## src/rtl/sqrt_csa_pipe_pkg.sv

```systemverilog
// Shared elaboration helpers for the pipelined square-root carry-select adder.
//
// The operand is cut into blocks of nominal width 2, 3, 4, ... bits; the last
// block is truncated so the blocks exactly cover WIDTH bits. Pipeline stages
// each evaluate a fixed number of consecutive blocks.
//
// Functions:
//   nblk(width)                   number of carry-select blocks
//   blk_lo(i)                     LSB position of block i
//   blk_w(i, width)               width of block i (last one truncated)
//   nstage(width, sb)             number of pipeline stages for sb blocks/stage
//   stage_mask(k, width, sb)      bit mask of the sum bits produced by stage k
package sqrt_csa_pkg;

    function automatic int nblk(input int width);
        int n;
        int covered;
        n       = 0;
        covered = 0;
        for (int i = 0; i < 64; i++) begin
            if (covered < width) begin
                covered = covered + i + 2;
                n       = n + 1;
            end
        end
        return n;
    endfunction

    // Blocks 0..i-1 have widths 2..i+1, so block i starts at their sum.
    function automatic int blk_lo(input int i);
        return (i * (i + 3)) / 2;
    endfunction

    function automatic int blk_w(input int i, input int width);
        int rem;
        rem = width - blk_lo(i);
        return (rem < i + 2) ? rem : i + 2;
    endfunction

    function automatic int nstage(input int width, input int sb);
        return (nblk(width) + sb - 1) / sb;
    endfunction

    function automatic logic [63:0] stage_mask(input int k, input int width, input int sb);
        logic [63:0] m;
        int          lo;
        int          w;
        m = '0;
        for (int i = 0; i < nblk(width); i++) begin
            if (i / sb == k) begin
                lo = blk_lo(i);
                w  = blk_w(i, width);
                for (int j = 0; j < 64; j++) begin
                    if (j >= lo && j < lo + w) begin
                        m[j] = 1'b1;
                    end
                end
            end
        end
        return m;
    endfunction

endpackage

```

## src/rtl/sqrt_csa_pipe_if.sv

```systemverilog
// Operand/result handshake bundle for sqrt_csa_pipe.
//
// Input channel : in_valid/in_ready with a, b, cin, sub.
// Output channel: out_valid/out_ready with sum, cout, ovf.
// master = producer of operands and consumer of results (datapath side),
// slave  = the adder pipeline itself.
interface sqrt_csa_pipe_if #(
    parameter int WIDTH = 14
) ();
    logic             in_valid;
    logic             in_ready;
    logic [WIDTH-1:0] a;
    logic [WIDTH-1:0] b;
    logic             cin;
    logic             sub;
    logic             out_valid;
    logic             out_ready;
    logic [WIDTH-1:0] sum;
    logic             cout;
    logic             ovf;

    modport master (
        output in_valid, a, b, cin, sub, out_ready,
        input  in_ready, out_valid, sum, cout, ovf
    );

    modport slave (
        input  in_valid, a, b, cin, sub, out_ready,
        output in_ready, out_valid, sum, cout, ovf
    );
endinterface

```

## src/rtl/sqrt_csa_pipe_csa_block.sv

```systemverilog
// One carry-select block of width BW.
//
// Ports:
//   p, g      propagate / generate bits of the block (operand B already
//             conditioned for subtraction)
//   cin_sel   real carry into the block, used only to pick a candidate
//   sum       selected block sum
//   cout      selected carry out of the block's top bit
//   c_msb_in  selected carry into the block's top bit (for overflow)
module csa_block #(
    parameter int BW = 2
) (
    input  logic [BW-1:0] p,
    input  logic [BW-1:0] g,
    input  logic          cin_sel,
    output logic [BW-1:0] sum,
    output logic          cout,
    output logic          c_msb_in
);
    logic [BW:0] c0;
    logic [BW:0] c1;

    // Two speculative ripple chains, one assuming carry-in 0 and one assuming
    // carry-in 1; both settle before the real carry arrives.
    always_comb begin
        c0    = '0;
        c1    = '0;
        c0[0] = 1'b0;
        c1[0] = 1'b1;
        for (int j = 0; j < BW; j++) begin
            c0[j+1] = g[j] | (p[j] & c0[j]);
            c1[j+1] = g[j] | (p[j] & c1[j]);
        end
    end

    assign sum      = cin_sel ? (p ^ c1[BW-1:0]) : (p ^ c0[BW-1:0]);
    assign cout     = cin_sel ? c1[BW] : c0[BW];
    assign c_msb_in = cin_sel ? c1[BW-1] : c0[BW-1];

endmodule

```

## src/rtl/sqrt_csa_pipe.sv

```systemverilog
// Pipelined square-root carry-select adder/subtractor.
//
// Computes {cout, sum} = a + (sub ? ~b : b) + (sub ? 1 : cin) modulo 2^WIDTH,
// plus a signed-overflow flag. Blocks of width 2, 3, 4, ... are grouped
// STAGE_BLOCKS per pipeline stage; latency equals the number of stages.
//
// Ports:
//   clk    rising-edge clock
//   rst_n  synchronous active-low reset (drops all in-flight beats)
//   bus    slave side of sqrt_csa_pipe_if: in_valid/in_ready/a/b/cin/sub and
//          out_valid/out_ready/sum/cout/ovf
module sqrt_csa_pipe
    import sqrt_csa_pkg::*;
#(
    parameter int WIDTH        = 14,
    parameter int STAGE_BLOCKS = 2
) (
    input  logic           clk,
    input  logic           rst_n,
    sqrt_csa_pipe_if.slave bus
);
    localparam int NBLK = nblk(WIDTH);
    localparam int S    = nstage(WIDTH, STAGE_BLOCKS);

    // Stage registers: stage k holds the beat after blocks of stage k ran.
    logic [S-1:0]            r_v;
    logic [S-1:0][WIDTH-1:0] r_a;
    logic [S-1:0][WIDTH-1:0] r_b;
    logic [S-1:0][WIDTH-1:0] r_sum;
    logic [S-1:0]            r_carry;
    logic [S-1:0]            r_cmsb;

    // Inputs seen by the combinational logic of stage k.
    logic [S-1:0]            src_v;
    logic [S-1:0][WIDTH-1:0] src_a;
    logic [S-1:0][WIDTH-1:0] src_b;
    logic [S-1:0][WIDTH-1:0] src_sum;
    logic [S-1:0]            src_carry;
    logic [S-1:0]            src_cmsb;

    logic [S-1:0][WIDTH-1:0] st_mask;
    logic [S-1:0]            nxt_carry;
    logic [S-1:0]            nxt_cmsb;

    logic [WIDTH-1:0]        bsum;
    logic [NBLK-1:0]         blk_cin;
    logic [NBLK-1:0]         blk_cout;
    logic [NBLK-1:0]         blk_cmsb;

    logic                    adv;
    logic                    unused_ok;

    // The whole pipe moves together whenever the output slot is free or
    // being drained; bubbles travel like beats.
    assign adv          = !r_v[S-1] || bus.out_ready;
    assign bus.in_ready = adv;

    assign bus.out_valid = r_v[S-1];
    assign bus.sum       = r_sum[S-1];
    assign bus.cout      = r_carry[S-1];
    assign bus.ovf       = r_carry[S-1] ^ r_cmsb[S-1];

    // Per-stage wiring: stage 0 takes the conditioned operands straight from
    // the bus, later stages take the previous register.
    for (genvar k = 0; k < S; k++) begin : g_stage
        localparam int LAST = ((k + 1) * STAGE_BLOCKS - 1 < NBLK - 1) ?
                              (k + 1) * STAGE_BLOCKS - 1 : NBLK - 1;
        localparam logic [WIDTH-1:0] MASK = WIDTH'(stage_mask(k, WIDTH, STAGE_BLOCKS));

        assign st_mask[k]   = MASK;
        assign nxt_carry[k] = blk_cout[LAST];

        // Only the stage holding the top block knows the carry into the MSB.
        if (k == S - 1) begin : g_msb
            assign nxt_cmsb[k] = blk_cmsb[NBLK-1];
        end else begin : g_pass
            assign nxt_cmsb[k] = src_cmsb[k];
        end

        if (k == 0) begin : g_head
            assign src_v[0]     = bus.in_valid;
            assign src_a[0]     = bus.a;
            assign src_b[0]     = bus.sub ? ~bus.b : bus.b;
            assign src_sum[0]   = '0;
            assign src_carry[0] = bus.sub ? 1'b1 : bus.cin;
            assign src_cmsb[0]  = 1'b0;
        end else begin : g_body
            assign src_v[k]     = r_v[k-1];
            assign src_a[k]     = r_a[k-1];
            assign src_b[k]     = r_b[k-1];
            assign src_sum[k]   = r_sum[k-1];
            assign src_carry[k] = r_carry[k-1];
            assign src_cmsb[k]  = r_cmsb[k-1];
        end
    end

    // Carry-select blocks; within a stage each block's carry-in is the
    // selected carry of its neighbour, the first block uses the stage carry.
    for (genvar i = 0; i < NBLK; i++) begin : g_blk
        localparam int LO = blk_lo(i);
        localparam int BW = blk_w(i, WIDTH);
        localparam int K  = i / STAGE_BLOCKS;

        logic [BW-1:0] pa;
        logic [BW-1:0] pb;

        assign pa = src_a[K][LO +: BW];
        assign pb = src_b[K][LO +: BW];

        if (i % STAGE_BLOCKS == 0) begin : g_first
            assign blk_cin[i] = src_carry[K];
        end else begin : g_chain
            assign blk_cin[i] = blk_cout[i-1];
        end

        csa_block #(
            .BW(BW)
        ) u_blk (
            .p       (pa ^ pb),
            .g       (pa & pb),
            .cin_sel (blk_cin[i]),
            .sum     (bsum[LO +: BW]),
            .cout    (blk_cout[i]),
            .c_msb_in(blk_cmsb[i])
        );
    end

    // Operand bits outside a stage's window and the last stage's operand
    // copy are dead after elaboration; tie them off here.
    assign unused_ok = ^{src_a, src_b, src_cmsb, blk_cmsb, r_a, r_b};

    // Stage registers: each stage merges its freshly computed sum bits into
    // the partial sum and forwards the running carry.
    always_ff @(posedge clk) begin
        if (!rst_n) begin
            for (int k = 0; k < S; k++) begin
                r_v[k]     <= 1'b0;
                r_a[k]     <= '0;
                r_b[k]     <= '0;
                r_sum[k]   <= '0;
                r_carry[k] <= 1'b0;
                r_cmsb[k]  <= 1'b0;
            end
        end else if (adv) begin
            for (int k = 0; k < S; k++) begin
                r_v[k]     <= src_v[k];
                r_a[k]     <= src_a[k];
                r_b[k]     <= src_b[k];
                r_sum[k]   <= (src_sum[k] & ~st_mask[k]) | (bsum & st_mask[k]);
                r_carry[k] <= nxt_carry[k];
                r_cmsb[k]  <= nxt_cmsb[k];
            end
        end
    end

endmodule

```

## src/flat_wrapper.sv

```systemverilog
// flat-port wrapper written by rule: the top's interface ports become plain ports
module sqrt_csa_pipe_flat import sqrt_csa_pkg::*;
#(
    parameter int WIDTH        = 14,
    parameter int STAGE_BLOCKS = 2
)
  (clk, rst_n, bus_in_valid, bus_a, bus_b, bus_cin, bus_sub, bus_out_ready, bus_in_ready, bus_out_valid, bus_sum, bus_cout, bus_ovf);
  sqrt_csa_pipe_if #(.WIDTH(WIDTH)) bus_i ();
  input  logic clk;
  input  logic rst_n;
  input wire logic [$bits(bus_i.in_valid)-1:0] bus_in_valid;
  input wire logic [$bits(bus_i.a)-1:0] bus_a;
  input wire logic [$bits(bus_i.b)-1:0] bus_b;
  input wire logic [$bits(bus_i.cin)-1:0] bus_cin;
  input wire logic [$bits(bus_i.sub)-1:0] bus_sub;
  input wire logic [$bits(bus_i.out_ready)-1:0] bus_out_ready;
  output wire logic [$bits(bus_i.in_ready)-1:0] bus_in_ready;
  output wire logic [$bits(bus_i.out_valid)-1:0] bus_out_valid;
  output wire logic [$bits(bus_i.sum)-1:0] bus_sum;
  output wire logic [$bits(bus_i.cout)-1:0] bus_cout;
  output wire logic [$bits(bus_i.ovf)-1:0] bus_ovf;
  assign bus_i.in_valid = bus_in_valid;
  assign bus_i.a = bus_a;
  assign bus_i.b = bus_b;
  assign bus_i.cin = bus_cin;
  assign bus_i.sub = bus_sub;
  assign bus_i.out_ready = bus_out_ready;
  assign bus_in_ready = bus_i.in_ready;
  assign bus_out_valid = bus_i.out_valid;
  assign bus_sum = bus_i.sum;
  assign bus_cout = bus_i.cout;
  assign bus_ovf = bus_i.ovf;
  sqrt_csa_pipe #(.WIDTH(WIDTH), .STAGE_BLOCKS(STAGE_BLOCKS)) u_core (.clk(clk), .rst_n(rst_n), .bus(bus_i));
endmodule
```

## config.mk

```make
export PLATFORM = asap7
export DESIGN_NAME = sqrt_csa_pipe_flat
export DESIGN_NICKNAME = d
export VERILOG_FILES = /design/src/rtl/sqrt_csa_pipe_pkg.sv /design/src/rtl/sqrt_csa_pipe_if.sv /design/src/rtl/sqrt_csa_pipe_csa_block.sv /design/src/rtl/sqrt_csa_pipe.sv /design/src/flat_wrapper.sv
export SDC_FILE = /design/constraint.sdc
export NUM_CORES = 1
export LEC_CHECK = 0
export BUFFER_PORTS_ARGS = -buffer_cell BUFx2_ASAP7_75t_R
export CAP_MARGIN = 20
export CORE_UTILIZATION = 45
export CORNER = WC
export CTS_BUF_LIST = BUFx2_ASAP7_75t_R BUFx4_ASAP7_75t_R BUFx8_ASAP7_75t_R
export DETAILED_ROUTE_END_ITERATION = 10
export PLACE_DENSITY = 0.7
export SYNTH_ARGS = -nofsm -noshare
export SYNTH_HDL_FRONTEND = slang
export SYNTH_HIERARCHICAL = 1
export SYNTH_MINIMUM_KEEP_SIZE = 0
export SYNTH_SLANG_ARGS = --single-unit
```

## constraint.sdc

```tcl
# times in ps, capacitances in fF
create_clock -name clk -period 540 [get_ports clk]
set_input_delay 54 -clock clk [delete_from_list [all_inputs] [get_ports clk]]
set_output_delay 54 -clock clk [all_outputs]
set_load 5 [all_outputs]
```

==> results of run 1 <==
power groups by stage:
stage / clock [mW] / sequential [mW] / combinational, mW
after floorplan: 0 / 0.0915 / 0.0742
after global placement: 0 / 0.0919 / 0.0647
after detailed placement: 0 / 0.0920 / 0.0652
after CTS: 0.0380 / 0.0890 / 0.0653
after global routing: 0.0396 / 0.0895 / 0.0680
final: 0.0370 / 0.0889 / 0.0647
sequential cells by signal, indices dropped and copies added, names as in the netlist:
name	count
u_core/bus.sum	14
u_core/g_blk.pa	9
u_core/g_blk.pb	9
u_core/r_carry	2
u_core/r_cmsb	1
u_core/r_sum	5
u_core/r_v	2
metrics by stage:
stage,TNS [ps],util [%],instances
2_1_floorplan,-18.6,-,298
3_3_place_gp,0,45.1,350
3_5_place_dp,0,45.1,350
4_1_cts,0,45.9,358
5_1_grt,0,45.9,358
6_report,0,45.9,358
cells by family (layout without fill, tap and decap cells):
family	after synthesis	after routing	share of synthesized area, %
and+or+nand+nor	62	62	13.8
AOI/OAI and AO/OA	63	63	18.3
buffers and inverters	89	81	19.9
DFF	42	42	30.8
xor gates and xnor gates	42	42	17.1
path summary, 6_finish.rpt:
kind	start	to	slack, ps	cells after the start
max reg2reg	u_core/g_blk[2].pa[0]	u_core/bus.sum[11]	40	9
min	bus_a[13]	u_core/g_blk[3].pa[4]	10	2
max	u_core/g_blk[2].pa[0]	u_core/bus.sum[11]	40	9
min reg2reg	u_core/r_v[0]	u_core/r_v[1]	102	2
critical path, cell delays in order (launching register included):
cell and delay [ps]:
DFFHQNx1 107, XOR2x2 56, AO21x2 44, AO31x2 37, AO21x1 43, AO21x2 50, AO21x1 38, XOR2x1 38
OR2x2 35, OA211x2 53
routing by layer:
layer	track usage (%)	share of wire [%]	up-vias
M4	2.04	6.7	32
M6	0	0	0
M1	-	-	888
M2	11.5	45	1063
M5	2.48	5.9	0
M7	0	0	-
M3	9.07	43	72
cell usage in the layout (no fill, tap or decap):
cell type / count
BUFx2: 58
DFFHQNx1: 42
OA211x2: 40
XOR2x2: 37
NAND2x1: 28
INVx1: 18
OR2x2: 14
NOR2x1: 11
AO21x1: 9
AND2x2: 6
AO21x2: 6
XOR2x1: 5
OA21x2: 4
INVx4: 2
AND3x1: 2
INVx2: 1
BUFx8: 1
NOR2x2: 1
AO31x2: 1
AO211x2: 1
AOI221x1: 1
AOI22x1: 1
BUFx5: 1
final cells by class:
type / instances / area, µm² / area share (%)
Clock buffer: 6 / 0.539 / 1.37
Clock inverter: 2 / 0.146 / 0.371
Inverter: 19 / 0.875 / 2.22
Multi-Input combinational cell: 167 / 19.6 / 49.8
Sequential cell: 42 / 12.2 / 31.1
Tap cell: 68 / 1.98 / 5.04
Timing Repair Buffer: 54 / 3.98 / 10.1
==> impl_metrics.tcl, run 1 <==
set metrics [dict create \
    status "finished clean" \
    cts_buffers 5 \
    power_switching_uw 56.1 \
    synth_top_area_cell "DFFHQNx1" \
    cts.path.max_buffers 2 \
    max-vdd-ir-drop_mv 1.27 \
    drt-wirelength-per-cell_um 1.42 \
    m2_length_um 227 \
    ys_types 24 \
    dieArea_um2 130 \
    routabilityCongestion 0.517 \
    finalCritPeriodShare_pct 92.5 \
    cts.sinks 42 \
    cp-end-kind "register" \
    p_int_uw 134 \
    grt_pass1_wl_um 846 \
    first_iter_violations 53 \
    grt_use_total_pct 5.10 \
    dpl_cell_area_um2 38.7 \
    holdWs_ps 9.75 \
    die_y_um 11.4 \
    ys_seq_area_share_pct 30.8 \
    synth_area_um2 39.8 \
    fill_cells 453 \
    syn2layout_area_growth_pct -1.03 \
    wl_um 510 \
    ctsResizeCount 0 \
    pre_cts_slack_ps 32.6 \
    setup_viol_count_final 0 \
    fin_skew_ps 8.31 \
    clock_latency_ps 81 \
    route.m3.wl_um 218 \
    rsz0062_at_grt "false" \
    period_minus_slack_ps 500 \
    power.leakage_nw 439 \
    critPathArrivalTime_ps 581 \
    slew_viol_final 0 \
    vias 2055 \
    cts_htree_levels 2 \
    clock-root-buffer "BUFx2" \
    overflow 0 \
    yosysWarnings 37 \
    yosysTopAreaCellShare_pct 30.8 \
    grt_max_degree 59 \
    finalPower_uw 191 \
    start_kind "register" \
    p_per_area_nw_per_um2 4840 \
    netlist_top_cells_count "DFFHQNx1, OA211x2, XOR2x2" \
    synth_area_per_cell_um2 0.133 \
    ant_nets 0 \
    hpwlAfterDp_um 382 \
    rows 34 \
    portBuffers 51 \
    fin_nets 323 \
    antenna_cells 0 \
    async_flop_share_pct 0 \
    yosys-top-cells-area "DFFHQNx1, XOR2x2, OA211x2" \
    cts_tree "built" \
    finalInstanceArea_um2 39.4 \
    remaining_drc_errors 0 \
    drv_cap 0 \
    m4_length_um 34 \
    slew_headroom_pct 44.7 \
    swShare_pct 29.4 \
    path_clk_slew_ps 62 \
    crit_required_ps 621 \
    hp-class "input port to register" \
    critical_path_class "register to register" \
    via_per_inst 5.74 \
    initial_core_util_pct 46.4 \
    die_width_um 11.4 \
    worstMarginPinSlew_ps 177 \
    crit_fanout 3 \
    power_frac_clock_pct 19.4 \
    grt_pass1_vias 2040 \
    io_pins 52 \
    pwr-share-comb_pct 34.0 \
    timing.final.ws_setup_ps 40.2 \
    synth.most_common_cell "DFFHQNx1" \
    synth_flop_cell "DFFHQNx1" \
    synth_seq_cells 42 \
    core_area_um2 85.8 \
    drt-pass1-iter-count 3 \
    postCtsHoldBufs 0 \
    postCtsSetupBuffers 0 \
    power_frac_seq_pct 46.6 \
    max_freq_mhz 2000 \
    syn_inst 298 \
    hold_viol 0 \
    drive_gt1_share_pct 59.7 \
    synth_nets 332 \
]
Power figures use the tool's default switching activity.
==> run 2: changes to the inputs <==
- BUFFER_PORTS_ARGS: -buffer_cell BUFx2_ASAP7_75t_R -> unset
- DONT_BUFFER_PORTS: unset -> 1
- PLACE_DENSITY: 0.7 -> 0.64
==> impl_metrics.tcl, run 2 (synthesis results as in run 1) <==
set metrics [dict create \
    status "finished clean" \
    cts_tree "built" \
    final_cell_mix "DFFHQNx1, OA211x2, XOR2x2, NAND2x1, BUFx2" \
    syn2layout_area_growth_pct -8.07 \
    ant_nets 0 \
    critPathArrivalTime_ps 580 \
    min_to "u_core/g_blk[3].pa[0]" \
    critical_path_class "register to register" \
    largest_register_ffs 14 \
    hpwlAfterDp_um 387 \
    period_minus_slack_ps 497 \
    fin_skew_ps 8.92 \
    cts_htree_levels 2 \
    reg2reg_slack_ps 43 \
    remaining_drc_errors 0 \
    cts.sinks 42 \
    routabilityCongestion 0.517 \
    r2r_cells 9 \
    drt-wirelength-per-cell_um 1.63 \
    postCtsSetupBuffers 0 \
    timing.final.ws_setup_ps 42.5 \
    max_freq_mhz 2010 \
    rr_endpoint "u_core/bus.sum[11]" \
    slew_headroom_pct 42.7 \
    first_iter_violations 63 \
    dpl.cell_count 298 \
    cts_buffers 5 \
    m4_length_um 58 \
    wl_um 522 \
    grt_pass1_wl_um 829 \
    drive_gt1_share_pct 53.8 \
    worstHoldStart "bus_a[9]" \
    hp-class "input port to register" \
    vias 1942 \
    grt_max_degree 43 \
    overflow 0 \
    top_layer_used "M5" \
    grt_use_total_pct 5.05 \
    postLayoutCoreUtil_pct 42.6 \
    via_per_inst 6.05 \
    start_kind "register" \
    route.m3.wl_um 207 \
    clock-root-buffer "BUFx2" \
    rows 34 \
    portBuffers 0 \
    cts.path.max_buffers 2 \
    drt-pass1-iter-count 2 \
    setup_tns_ps 0 \
    worstMarginPinSlew_ps 184 \
    io_pins 52 \
    path_clk_slew_ps 67 \
    pre_cts_slack_ps 49.9 \
    hold_viol 0 \
    setup_viol_count_final 0 \
    crit_fanout 3 \
    p_per_area_nw_per_um2 4990 \
    finalPower_uw 182 \
    crit_required_ps 623 \
    drv_cap 0 \
    clock_latency_ps 84 \
    cp-end-kind "register" \
    max-vdd-ir-drop_mv 1.06 \
    power.leakage_nw 391 \
    fin_nets 286 \
    final_common_cell "DFFHQNx1" \
    core_area_um2 85.8 \
    ctsResizeCount 0 \
    reg2reg_from "u_core/g_blk[2].pa[0]" \
    slew_viol_final 0 \
    die_y_um 11.4 \
    grt_pass1_vias 1830 \
    die_width_um 11.4 \
    rsz0062_at_grt "false" \
    postCtsHoldBufs 10 \
    antenna_cells 0 \
    holdPathStages 2 \
    final_cells 321 \
    dieArea_um2 130 \
    m2_length_um 222 \
    finalCritPeriodShare_pct 92.1 \
    initial_core_util_pct 46.4 \
]
[run 2: cell types whose count changed in the layout (fill, tap and decap cells not counted), sizes merged]
cell | before | now
INV | 21 | 22
BUF | 60 | 22
[run 2: metal layers]
metal	global-route usage (%)	vias to the layer above
M7	0	-
M2	11.7	1006
M3	8.41	90
M6	0	0
M5	2.05	0
M1	-	816
M4	2.87	30
[run 2: stage by stage]
| step | hold WS [ps] | area (µm²) |
|---|---|---|
| after floorplan | 98.0 | 40.1 |
| after global placement | 65.3 | 34.8 |
| after detailed placement | 65.3 | 34.8 |
| after CTS | 5.62 | 36.2 |
| after global routing | 0.805 | 36.6 |
| final | 8.81 | 36.6 |
[run 2: cell type report]
cell class | count | area, µm²
multi-input combinational | 167 | 19.6
fill | 421 | 49.2
sequential | 42 | 12.2
clock inverter | 3 | 0.248
tap | 68 | 1.98
clock buffer | 5 | 0.365
inverter | 19 | 0.875
timing repair buffer | 17 | 1.25
[run 2: power breakdown]
group | switching, mW | total (mW) | internal [mW]
combinational | 0.0252 | 0.0583 | 0.0328
sequential | 0.00546 | 0.0890 | 0.0834
clock | 0.0253 | 0.0352 | 0.00988
total | 0.0560 | 0.182 | 0.126
[run 2: critical path, stage by stage (launching register included)]
cell and delay, ps:
DFFHQNx1 108, XOR2x2 56, AO21x2 44, AO31x2 37
AO21x1 42, AO21x2 49, AO21x1 38, XOR2x1 38
OR2x2 35, OA211x2 52
[run 2: worst max-delay path by stage]
stage | startpoint | end | slack, ps
6_report | u_core/g_blk[2].pa[0] | u_core/bus.sum[11] | 43
3_5_place_dp | u_core/g_blk[2].pa[0] | u_core/bus.sum[11] | 50
5_1_grt | u_core/g_blk[2].pa[0] | u_core/bus.sum[11] | 28
2_1_floorplan | bus_sub | u_core/r_carry[0] | -19
3_3_place_gp | u_core/g_blk[2].pa[0] | u_core/bus.sum[11] | 52
4_1_cts | u_core/g_blk[2].pa[0] | u_core/bus.sum[11] | 41
==> run 3: changes to the inputs <==
- CORE_UTILIZATION: 45 -> 59
- PLACE_DENSITY: 0.64 -> 0.8
- SETUP_SLACK_MARGIN: unset -> 2.0
==> impl_metrics.tcl, run 3 (synthesis results as in run 1) <==
set metrics [dict create \
    rsz0062_at_grt "false" \
    hold_viol 0 \
    crit_required_ps 619 \
    clock_latency_ps 80 \
    cts_htree_levels 2 \
    m2_length_um 205 \
    grt_use_total_pct 6.22 \
    period_minus_slack_ps 497 \
    cts_buffers 5 \
    power_frac_clock_pct 19.9 \
    remaining_drc_errors 0 \
    antenna_cells 0 \
    worstHoldStart "bus_a[9]" \
    power.leakage_nw 389 \
    wl_um 495 \
    cts.sinks 42 \
    crit_fanout 3 \
    grt_pass1_vias 1861 \
    p_int_uw 129 \
    portBuffers 0 \
    io_pins 52 \
    routabilityCongestion 0.513 \
    dpl_cell_area_um2 34.6 \
    critical_path_class "register to register" \
    start_kind "register" \
    m4_length_um 52 \
    min_to "u_core/g_blk[3].pa[0]" \
    ctsResizeCount 0 \
    postCtsSetupBuffers 0 \
    holdPathStages 2 \
    rr_endpoint "u_core/bus.sum[11]" \
    reg2reg_slack_ps 43 \
    setup_viol_count_final 0 \
    reg2reg_from "u_core/g_blk[2].pa[0]" \
    hp-class "input port to register" \
    path_clk_slew_ps 59 \
    final_common_cell "DFFHQNx1" \
    status "finished clean" \
    final_cell_mix "DFFHQNx1, OA211x2, XOR2x2, NAND2x1, INVx1" \
    r2r_cells 9 \
    initial_core_util_pct 60.2 \
    postCtsHoldBufs 9 \
    ant_nets 0 \
    clock-root-buffer "BUFx2" \
    route.m3.wl_um 203 \
    drv_cap 0 \
    dieArea_um2 104 \
    core_area_um2 66.0 \
    p_per_area_nw_per_um2 5080 \
    largest_register_ffs 14 \
    critPathArrivalTime_ps 576 \
    cts_tree "built" \
    finalInstanceArea_um2 36.1 \
    cp-end-kind "register" \
    cts.path.max_buffers 2 \
    power_switching_uw 53.4 \
    rows 30 \
    grt_max_degree 43 \
    drive_gt1_share_pct 52.8 \
    pre_cts_slack_ps 47.5 \
    slew_headroom_pct 45.1 \
    pwr-share-comb_pct 31.5 \
    fin_nets 281 \
    drt-pass1-iter-count 3 \
    die_width_um 10.2 \
    worstMarginPinSlew_ps 176 \
    timing.final.ws_setup_ps 42.7 \
    finalCritPeriodShare_pct 92.1 \
    fin_skew_ps 8.48 \
    grt_pass1_wl_um 830 \
    hpwlAfterDp_um 372 \
    max-vdd-ir-drop_mv 1.21 \
    syn2layout_area_growth_pct -9.32 \
    vias 1905 \
    power_frac_seq_pct 48.6 \
    swShare_pct 29.1 \
    drt-wirelength-per-cell_um 1.61 \
    first_iter_violations 41 \
    overflow 0 \
    die_y_um 10.2 \
    via_per_inst 6.19 \
    slew_viol_final 0 \
    max_freq_mhz 2010 \
]
run 3: cell types whose count changed in the layout (fill, tap and decap cells not counted), sizes merged:
| cell | delta |
|---|---|
| BUF | -4 |
| INV | -1 |
run 3: per-layer routing:
layer | part of all wire [%] | up-vias | track usage (%)
M7 | 0 | - | 0
M6 | 0 | 0 | 0
M5 | 6.7 | 0 | 2.96
M4 | 11 | 25 | 3.17
M3 | 41 | 80 | 10.2
M2 | 41 | 995 | 14.6
M1 | - | 805 | -
run 3: worst max-delay path, stage by stage, from the launching register on:
cell,delay (ps)
DFFHQNx1,106
XOR2x2,55
AO21x2,44
AO31x2,37
AO21x1,42
AO21x2,49
AO21x1,38
XOR2x1,38
OR2x2,35
OA211x2,53
run 3: layout make-up:
class,instances,area [µm²]
Fill cell,342,30.0
Multi-Input combinational cell,167,19.6
Sequential cell,42,12.2
Tap cell,60,1.75
Timing Repair Buffer,12,0.919
Inverter,19,0.875
Clock buffer,6,0.539
Clock inverter,2,0.146
run 3: metrics by stage:
stage               std cells  power (mW)  setup TNS [ps]  hold WS [ps]  utilization [%]
global route              308       0.189               0          6.14             54.6
finish                    308       0.183               0          13.1             54.6
floorplan                 298       0.166           -18.6          98.0                -
CTS                       307       0.184               0          5.14             54.5
detailed placement        290       0.148               0          63.2             52.5
global placement          290       0.148               0          63.3             52.5
run 3: worst max-delay path by stage:
stage	startpoint	to	cells past startpoint	slack, ps
after floorplan	bus_sub	u_core/r_carry[0]	14	-19
after detailed placement	u_core/g_blk[2].pa[0]	u_core/bus.sum[11]	9	48
after global placement	u_core/g_blk[2].pa[0]	u_core/bus.sum[11]	9	52
after global routing	u_core/g_blk[2].pa[0]	u_core/bus.sum[11]	9	26
final	u_core/g_blk[2].pa[0]	u_core/bus.sum[11]	9	43
after CTS	u_core/g_blk[2].pa[0]	u_core/bus.sum[11]	9	41
run 3: power groups by stage:
stage	Clock (mW)	Sequential [mW]	Combinational [mW]
floorplan	0	0.0915	0.0742
global placement	0	0.0919	0.0556
detailed placement	0	0.0920	0.0561
CTS	0.0373	0.0891	0.0579
global route	0.0393	0.0896	0.0605
finish	0.0365	0.0890	0.0576
